## src/rtl/lsu32.sv

```systemverilog
`default_nettype none
// ============================================================================
// Module   : lsu32
// Purpose  : Load/store unit sitting after the execute ALU. Accepts one memory
//            op at a time, issues a single word-aligned request on a
//            valid/ready data-memory port, then aligns and sign/zero-extends
//            load data and returns it to writeback. Illegal funct3 codes and
//            misaligned addresses raise a one-cycle exception pulse instead
//            of touching memory.
// Ports    : clk_i/rst_i            clock, synchronous active-high reset
//            valid_i/ready_o        op handshake from execute
//            load_i/store_i/funct3_i/addr_i/wdata_i/rd_i   op description
//            mem_*                  data-memory request / response port
//            wb_*                   writeback completion (one-cycle pulse)
//            exc_o                  misaligned/illegal pulse
// Revision : 1.0 - initial release
// ============================================================================
module lsu32 #(
  parameter int XLEN = 32
) (
  input  logic            clk_i,
  input  logic            rst_i,
  input  logic            valid_i,
  output logic            ready_o,
  input  logic            load_i,
  input  logic            store_i,
  input  logic [2:0]      funct3_i,
  input  logic [XLEN-1:0] addr_i,
  input  logic [XLEN-1:0] wdata_i,
  input  logic [4:0]      rd_i,
  output logic            mem_valid_o,
  input  logic            mem_ready_i,
  output logic            mem_we_o,
  output logic [XLEN-1:0] mem_addr_o,
  output logic [3:0]      mem_wstrb_o,
  output logic [XLEN-1:0] mem_wdata_o,
  input  logic            mem_rvalid_i,
  input  logic [XLEN-1:0] mem_rdata_i,
  output logic            wb_valid_o,
  output logic            wb_we_o,
  output logic [4:0]      wb_rd_o,
  output logic [XLEN-1:0] wb_data_o,
  output logic            exc_o
);

  typedef enum logic [2:0] {
    ST_IDLE  = 3'd0,
    ST_REQ   = 3'd1,
    ST_WAIT  = 3'd2,
    ST_DONE  = 3'd3,
    ST_FAULT = 3'd4
  } state_t;

  state_t            state_q, state_d;
  logic [XLEN-1:0]   addr_q, addr_d;
  logic [2:0]        funct3_q, funct3_d;
  logic              is_load_q, is_load_d;
  logic [4:0]        rd_q, rd_d;
  logic [3:0]        wstrb_q, wstrb_d;
  logic [XLEN-1:0]   wdata_q, wdata_d;
  logic [XLEN-1:0]   wb_data_q, wb_data_d;

  logic              accept;
  logic              legal;
  logic              misaligned;
  logic [3:0]        fmt_wstrb;
  logic [XLEN-1:0]   fmt_wdata;
  logic [7:0]        ld_byte;
  logic [15:0]       ld_half;
  logic [XLEN-1:0]   ld_ext;

  // Op decode and store-lane formatting on the incoming request
  always_comb begin
    accept     = valid_i & (state_q == ST_IDLE) & (load_i | store_i);

    legal      = 1'b0;
    if (load_i) begin
      case (funct3_i)
        3'd0, 3'd1, 3'd2, 3'd4, 3'd5: legal = 1'b1;
        default:                      legal = 1'b0;
      endcase
    end else begin
      case (funct3_i)
        3'd0, 3'd1, 3'd2: legal = 1'b1;
        default:          legal = 1'b0;
      endcase
    end

    // funct3[1:0] encodes access size for both loads and stores
    misaligned = 1'b0;
    case (funct3_i[1:0])
      2'b01:   misaligned = addr_i[0];
      2'b10:   misaligned = |addr_i[1:0];
      default: misaligned = 1'b0;
    endcase

    fmt_wstrb = 4'b0000;
    fmt_wdata = '0;
    if (store_i) begin
      case (funct3_i[1:0])
        2'b00: begin
          fmt_wstrb = 4'b0001 << addr_i[1:0];
          fmt_wdata = {4{wdata_i[7:0]}};
        end
        2'b01: begin
          fmt_wstrb = 4'b0011 << addr_i[1:0];
          fmt_wdata = {2{wdata_i[15:0]}};
        end
        default: begin
          fmt_wstrb = 4'b1111;
          fmt_wdata = wdata_i;
        end
      endcase
    end
  end

  // Load data alignment and extension, driven by the registered address/code
  always_comb begin
    case (addr_q[1:0])
      2'b00:   ld_byte = mem_rdata_i[7:0];
      2'b01:   ld_byte = mem_rdata_i[15:8];
      2'b10:   ld_byte = mem_rdata_i[23:16];
      default: ld_byte = mem_rdata_i[31:24];
    endcase
    ld_half = addr_q[1] ? mem_rdata_i[31:16] : mem_rdata_i[15:0];

    case (funct3_q)
      3'd0:    ld_ext = {{(XLEN-8){ld_byte[7]}}, ld_byte};
      3'd1:    ld_ext = {{(XLEN-16){ld_half[15]}}, ld_half};
      3'd4:    ld_ext = {{(XLEN-8){1'b0}}, ld_byte};
      3'd5:    ld_ext = {{(XLEN-16){1'b0}}, ld_half};
      default: ld_ext = mem_rdata_i;
    endcase
  end

  // Next-state and register update
  always_comb begin
    state_d   = state_q;
    addr_d    = addr_q;
    funct3_d  = funct3_q;
    is_load_d = is_load_q;
    rd_d      = rd_q;
    wstrb_d   = wstrb_q;
    wdata_d   = wdata_q;
    wb_data_d = wb_data_q;

    case (state_q)
      ST_IDLE: begin
        if (accept) begin
          addr_d    = addr_i;
          funct3_d  = funct3_i;
          is_load_d = load_i;
          rd_d      = rd_i;
          wstrb_d   = fmt_wstrb;
          wdata_d   = fmt_wdata;
          state_d   = (legal && !misaligned) ? ST_REQ : ST_FAULT;
        end
      end
      ST_REQ: begin
        if (mem_ready_i) begin
          state_d = is_load_q ? ST_WAIT : ST_DONE;
        end
      end
      ST_WAIT: begin
        if (mem_rvalid_i) begin
          wb_data_d = ld_ext;
          state_d   = ST_DONE;
        end
      end
      ST_DONE:  state_d = ST_IDLE;
      ST_FAULT: state_d = ST_IDLE;
      default:  state_d = ST_IDLE;
    endcase
  end

  always_ff @(posedge clk_i) begin
    if (rst_i) begin
      state_q   <= ST_IDLE;
      addr_q    <= '0;
      funct3_q  <= 3'd0;
      is_load_q <= 1'b0;
      rd_q      <= 5'd0;
      wstrb_q   <= 4'b0000;
      wdata_q   <= '0;
      wb_data_q <= '0;
    end else begin
      state_q   <= state_d;
      addr_q    <= addr_d;
      funct3_q  <= funct3_d;
      is_load_q <= is_load_d;
      rd_q      <= rd_d;
      wstrb_q   <= wstrb_d;
      wdata_q   <= wdata_d;
      wb_data_q <= wb_data_d;
    end
  end

  // Outputs are decoded from registered state only; nothing combinational
  // passes from inputs to outputs.
  assign ready_o     = (state_q == ST_IDLE);
  assign mem_valid_o = (state_q == ST_REQ);
  assign mem_we_o    = (state_q == ST_REQ) & ~is_load_q;
  assign mem_addr_o  = {addr_q[XLEN-1:2], 2'b00};
  assign mem_wstrb_o = wstrb_q;
  assign mem_wdata_o = wdata_q;
  assign wb_valid_o  = (state_q == ST_DONE);
  assign wb_we_o     = (state_q == ST_DONE) & is_load_q & (rd_q != 5'd0);
  assign wb_rd_o     = rd_q;
  assign wb_data_o   = wb_data_q;
  assign exc_o       = (state_q == ST_FAULT);

endmodule
`default_nettype wire
```

## config.mk

```make
export PLATFORM = ihp-sg13g2
export DESIGN_NAME = lsu32
export DESIGN_NICKNAME = d
export VERILOG_FILES = /design/src/rtl/lsu32.sv
export SDC_FILE = /design/constraint.sdc
export NUM_CORES = 1
export LEC_CHECK = 0
export ABC_AREA = 1
export BUFFER_PORTS_ARGS = -buffer_cell sg13g2_buf_2
export CORE_MARGIN = 24
export CORE_UTILIZATION = 47
export DETAILED_ROUTE_END_ITERATION = 16
export PLACE_DENSITY_LB_ADDON = 0.08
export SLEW_MARGIN = 15
export SYNTH_ARGS = -nofsm -noshare
export SYNTH_HDL_FRONTEND = slang
export SYNTH_SLANG_ARGS = --single-unit
```

## constraint.sdc

```tcl
create_clock -name clk_i -period 1 [get_ports clk_i]
set_input_delay 0.2 -clock clk_i [delete_from_list [all_inputs] [get_ports clk_i]]
set_output_delay 0.2 -clock clk_i [all_outputs]
set_load 0.02 [all_outputs]
```

# Yosys cells after proc, flatten, opt, wreduce, memory -nomap -nowiden
# Cells that the tools add are included.
[classes]
n_addsub = 0
multipliers = 0
div_mod_pow = 0
n_lt_le_gt_ge = 0
eq_ne = 18
n_shift = 2
muxes = 17
bitwise = 7
reduce_logical = 14
[ops]
columns = ["cell", "n"]
rows = [
  ["$pmux 32 s4", 1],
  ["$pmux 32 s2", 1],
  ["$mux 32", 1],
  ["$pmux 8 s3", 1],
  ["$mux 16", 1],
  ["$eq 3x3->1 const B", 5],
  ["$mux 3", 4],
  ["$eq 3x1->1 const B", 3],
  ["$eq 3x2->1 const B", 3],
  ["$logic_not 3->1", 3],
  ["$pmux 3 s3", 1],
  ["$pmux 4 s2", 1],
  ["$and 1x1->1", 5],
  ["$reduce_bool 5->1", 1],
  ["$reduce_or 5->1", 1],
  ["$eq 2x1->1 const B", 2],
  ["$eq 2x2->1 const B", 2],
  ["$logic_not 2->1", 2],
  ["$mux 1", 4],
  ["$mux 4", 1],
  ["$ne 2x1->1 const B", 2],
  ["$reduce_and 2->1", 2],
  ["$shl 1x2->4 const A", 1],
  ["$shl 2x2->4 const A", 1],
  ["9 further kinds", 9],
]
[totals]
regBits = 112
latchBits = 0
ram_bits = 0
romBits = 0
in_bits = 111
output_inout_bits = 111
n_memories = 0

# Depth between registers and ports, before layout
[depth]
ltp_word = 8
ltp_mapped = 12
depth_no_buf = 9

# Worst setup path before layout
# Ideal clock, no wire load.
[synth_timing]
path_kind = "reg-to-reg"
start = "register state_q[1]"
end = "register wdata_q[19], in the netlist mem_wdata_o[19]"
setup_ns = 0.126
arrival_ns = 1.105
required_time_ns = 0.874
setup_slack_ns = -0.231
path_stages_with_launch = 9
period_less_slack_ns = 1.231
cell_sequence = "dfrbpq_1 -> nor3_1 -> nand2_1 -> buf_2 -> nor2_1 -> buf_2 -> buf_2 -> nand2b_1 -> a21oi_1"
[synth_between]
elab_chain_len = 4
[synth_rtl]
columns = ["item", "line_no", "source"]
rows = [
  ["start: declaration", "54", "state_t state_q, state_d;"],
  ["start signal: assignment", "187", "state_q <= state_d;"],
  ["$logic_not 3->1 (*)", "-", ""],
  ["via ready_o", "24", "output logic ready_o,"],
  ["$and 1x1->1 (2 in a row)", "74", "accept = valid_i & (state_q == ST_IDLE) & (load_i | store_i);"],
  ["$reduce_and 2->1 (no source line) (*)", "-", ""],
  ["end signal: assignment", "193", "wdata_q <= wdata_d;"],
  ["end: declaration", "60", "logic [XLEN-1:0] wdata_q, wdata_d;"],
]
# Mark *: on every way through the listed nets, which the timed path passes. The rest lies on a longest branch.
# A chain may end at the register's enable or synchronous reset.

# Final worst setup path
[layout_timing]
start = "register state_q[0]"
end = "register wb_data_q[10], in the netlist wb_data_o[10]"
[layout_between]
elab_chain_len = 2
[layout_rtl]
columns = ["item", "line_no", "source"]
rows = [
  ["$eq 3x2->1", "147", "case (state_q)"],
  ["$reduce_and 2->1 (no source line)", "-", ""],
  ["end signal: assignment", "194", "wb_data_q <= wb_data_d;"],
  ["end: declaration", "61", "logic [XLEN-1:0] wb_data_q, wb_data_d;"],
]
# No other way between the ends.

==> results.sh <==
export IMPL_ys_seq_elements=112
export IMPL_port_buffers=219
export IMPL_power_mw=14.2
export IMPL_synth_common_cells="sg13g2_a21oi_1, sg13g2_dfrbpq_1, sg13g2_inv_1, sg13g2_o21ai_1, sg13g2_nand2_1"
export IMPL_critical_hold_path_startpoint="rst_i"
export IMPL_comb_power_share_pct=24.6
export IMPL_placement_rows=39
export IMPL_detail_route_vias_per_cell=5.25
export IMPL_gr_max_usage_layer="Metal2"
export IMPL_slew_limit_headroom_pct=90.9
export IMPL_grt_setup_unrepaired="true"
export IMPL_path_delay_family="buffers and inverters"
export IMPL_finish_net_count=1295
export IMPL_die_h_um=200
export IMPL_violations="fanout limit, setup timing"
export IMPL_fmaxAchievable_mhz=875
export IMPL_power_leakage_nw=495
export IMPL_finalSetupViolations=110
export IMPL_crit_path_cell_trace="buf_2, nor2_2, nand2_2, inv_2, nand2_2, buf_8, buf_16, buf_16, a221oi_1, a21oi_1"
export IMPL_power_density_cell_area_mw_per_mm2=838
export IMPL_regToRegEndpoint="wb_data_o[10]"
export IMPL_route_vias_total=6290
export IMPL_antennaDiodeCount=0
export IMPL_vias_in_the_first_global_route=6392
export IMPL_worst_r2r_startpoint="state_q[0]"
export IMPL_cp_num_buf_inv=5
export IMPL_final_layout_size_suffix_gt1_share_pct=36.3
export IMPL_path_clk_slew_ns=0.03
export IMPL_critical_path_arrival_ns=1.32
export IMPL_metal2Wirelength_um=15500
export IMPL_run_status="complete, but fails checks"
export IMPL_clk_tree_root_cell="sg13g2_buf_8"
export IMPL_yosys_area_share_xor_xnor_pct=0.133
export IMPL_detailroute_wirelength_metal3_um=12900
export IMPL_cpMaxStageDelayCell="sg13g2_dfrbpq_2"
export IMPL_post_route_util_pct=75.5
export IMPL_grtUsageTotal_pct=9.21
export IMPL_dominantRegCellSynth="sg13g2_dfrbpq_1"
export IMPL_grt_use_metal2_pct=22.5
export IMPL_worst_ep_required_time_ns=1.17
export IMPL_netlist_instances=768
export IMPL_syn_avg_cell_area_um2=14.2
export IMPL_cts_buffers_inserted=17
export IMPL_global_route_overflow_total=0
export IMPL_route_detailed_drc=0
export IMPL_worstSetupPathType="reg2reg"
export IMPL_core_area_mm2=0.0224
export IMPL_drt_iter0_markers=317
export IMPL_area_growth_synth_to_final_pct=55.6
export IMPL_count_of_synthesis_stage_warnings_from_yosys=1
export IMPL_routed_wl_um=29300
export IMPL_power_switching_fraction_pct=22.3
export IMPL_share_of_cell_area_taken_by_muxes_after_synthesis_pct=0
export IMPL_syn_area_mm2=0.0109
export IMPL_grtUsagemetal4_pct=0
export IMPL_chipWidth_um=200
export IMPL_endpoint_with_the_worst_hold_slack="state_q[2]"
export IMPL_p_switching_mw=3.17
export IMPL_cpPeakStageDelay_ns=0.19
export IMPL_metal4_length_um=949
export IMPL_postRouteAntennaNets=0
export IMPL_worst_slew_pin_slew_ns=0.227
export IMPL_clock_skew_final_ns=0.00376
export IMPL_synth_distinct_cells=24
export IMPL_reg2reg_setup_slack_ns=-0.14
export IMPL_gp_congestion=0.552
export IMPL_synth_compound_area_share_pct=21.2
export IMPL_postLayoutSetupSlackWorst_ns=-0.143
export IMPL_cts_hold_buffers_added=0
export IMPL_drv_max_cap_violation_count=0
export IMPL_setup_tns_ns=-7.70
export IMPL_detail_route_first_pass_iterations=5
export IMPL_cts_tree="done"
export IMPL_wl_per_cell_um=24.5
export IMPL_floorplan_die_area_mm2=0.0401
export IMPL_worst_setup_path_start_kind="flip-flop"
export IMPL_synthTopCellsByArea="sg13g2_dfrbpq_1, sg13g2_a21oi_1, sg13g2_o21ai_1"
export IMPL_ir_drop_mv=9.96
export IMPL_reg2regPathDepth=10
export IMPL_grt_antenna_before_repair=0
export IMPL_cell_with_the_most_instances_after_synthesis="sg13g2_a21oi_1"
export IMPL_hold_viol_final=0
export IMPL_synth_seq_area_share_pct=50.4
export IMPL_p_int_mw=11.0
export IMPL_hold_path_depth=2
export IMPL_tritoncts_num_sinks=112
export IMPL_grt_pass1_wl_um=42000
export IMPL_initial_utilization_pct=48.5
export IMPL_synth_simple_gate_area_share_pct=16.8
export IMPL_power_sequential_fraction_pct=48.2
export IMPL_pins_over_their_fanout_limit=1
export IMPL_well_tap_count=0
export IMPL_layout_worst_path_cycle_share_pct=114
export IMPL_fillCellCount=979
export IMPL_worst_setup_path_end_kind="flip-flop"
export IMPL_cts_root_to_sink_buffers=2
export IMPL_timing_hold_worst_class="in2reg"
export IMPL_grt_max_degree=17
export IMPL_yosysTopAreaCell="sg13g2_dfrbpq_1"
export IMPL_dp_hpwl_um=22900
export IMPL_timing_hold_ws_ns=0.0856
export IMPL_synth_comb_area_leader="compound AO/OA/AOI/OAI gates"
export IMPL_netlist_area_leader_share_pct=50.4
export IMPL_slew_viol_final=0
export IMPL_period_needed_ns=1.14
export IMPL_use_metal3_pct=15.1
export IMPL_clock_tree_htree_level_count=4
export IMPL_worst_skew_pair_late_latency_ns=0.30
export IMPL_pwr_share_clk_pct=27.3
export IMPL_timing_critical_path_fanout_max=8
export IMPL_design_portCount=222
==> power groups by stage <==
stage	logic [mW]	registers, mW	clock network (mW)
floorplan	1.38	6.95	0
global placement	2.49	6.87	0
detailed placement	2.52	6.89	0
CTS	3.02	6.83	3.95
global route	3.74	6.87	4.11
finish	3.49	6.84	3.87
==> per-stage QoR <==
step	std cells	setup WS (ns)	area (um^2)
floorplan	880	-0.128	11900
global placement	1138	-0.0968	14300
detailed placement	1140	-0.246	14400
CTS	1180	-0.162	16000
global route	1197	-0.233	16900
finish	1197	-0.143	16900
==> per-layer routing <==
layer,vias to the layer above,share of wire (%)
Metal5,-,0
Metal4,0,3.2
Metal3,133,44
Metal2,2863,53
Metal1,3294,-
==> flip-flops by register name (all words and copies together), names as in the netlist <==
signal and flops:
addr_q 32, mem_wdata_o 32, wb_data_o 32, wb_rd_o 5, mem_wstrb_o 4, funct3_q 3, state_q 3, is_load_q 1
==> area by class of cell <==
| class | count | area, um^2 | area share [%] |
|---|---|---|---|
| clock buffer | 32 | 858 | 5.07 |
| timing repair buffer | 368 | 4630 | 27.3 |
| multi-input combinational | 469 | 4540 | 26.8 |
| tie | 114 | 827 | 4.88 |
| inverter | 102 | 586 | 3.46 |
| sequential | 112 | 5500 | 32.4 |
==> logic make-up after synthesis <==
group                  after synthesis
AO/OA/AOI/OAI                      247
XOR/XNOR                             1
buffers and inverters              185
flip-flops                         112
other                                2
AND/OR/NAND/NOR                    221
==> cells in the final DEF, fill, tap and decap left out, types with 2 or more instances in the layout <==
master           synthesis  final
sg13g2_nand2b_1         13     13
sg13g2_nand3_1          14     14
sg13g2_inv_8             0      2
sg13g2_tiehi             1    112
sg13g2_buf_8             3     31
sg13g2_dfrbpq_2          0      5
sg13g2_a21oi_1         124     81
sg13g2_dfrbpq_1        112    107
sg13g2_o21ai_1         100    100
sg13g2_a221oi_1          7      7
sg13g2_nand2_1          95     78
sg13g2_inv_2             0      3
sg13g2_nor2_1           44     36
sg13g2_a22oi_1          16     16
sg13g2_nand2_2           3     20
sg13g2_nor3_2            0      4
sg13g2_a21oi_2           0     43
sg13g2_nor2_2            1      9
sg13g2_tielo             1      2
sg13g2_nor2b_2          20     28
sg13g2_nor3_1            8      4
sg13g2_nor2b_1          21     13
sg13g2_buf_4             1      6
sg13g2_buf_2             9    241
sg13g2_inv_1           102     97
sg13g2_buf_1            70     80
sg13g2_buf_16            0     42
==> how the worst max path moves through the flow <==
stage                          start              end  slack [ns]  depth (start not counted)
after global routing      state_q[0]    wb_data_o[10]       -0.23                         10
after global placement    state_q[2]     wb_data_o[1]        -0.1                         10
after CTS                 state_q[2]          wb_we_o       -0.16                          7
final                     state_q[0]    wb_data_o[10]       -0.14                         10
after floorplan            addr_q[0]    wb_data_o[21]       -0.13                         10
after detailed placement     store_i  mem_wdata_o[15]       -0.25                         10
==> what timing repair did <==
item / in CTS / in global routing
pin swaps: 15 / 45
setup buffers: 8 / 18
endpoints found under the setup margin: 73 / 118
resized for setup: 89 / 101
cloned: 0 / 0
(Power assumes the default switching activity.)
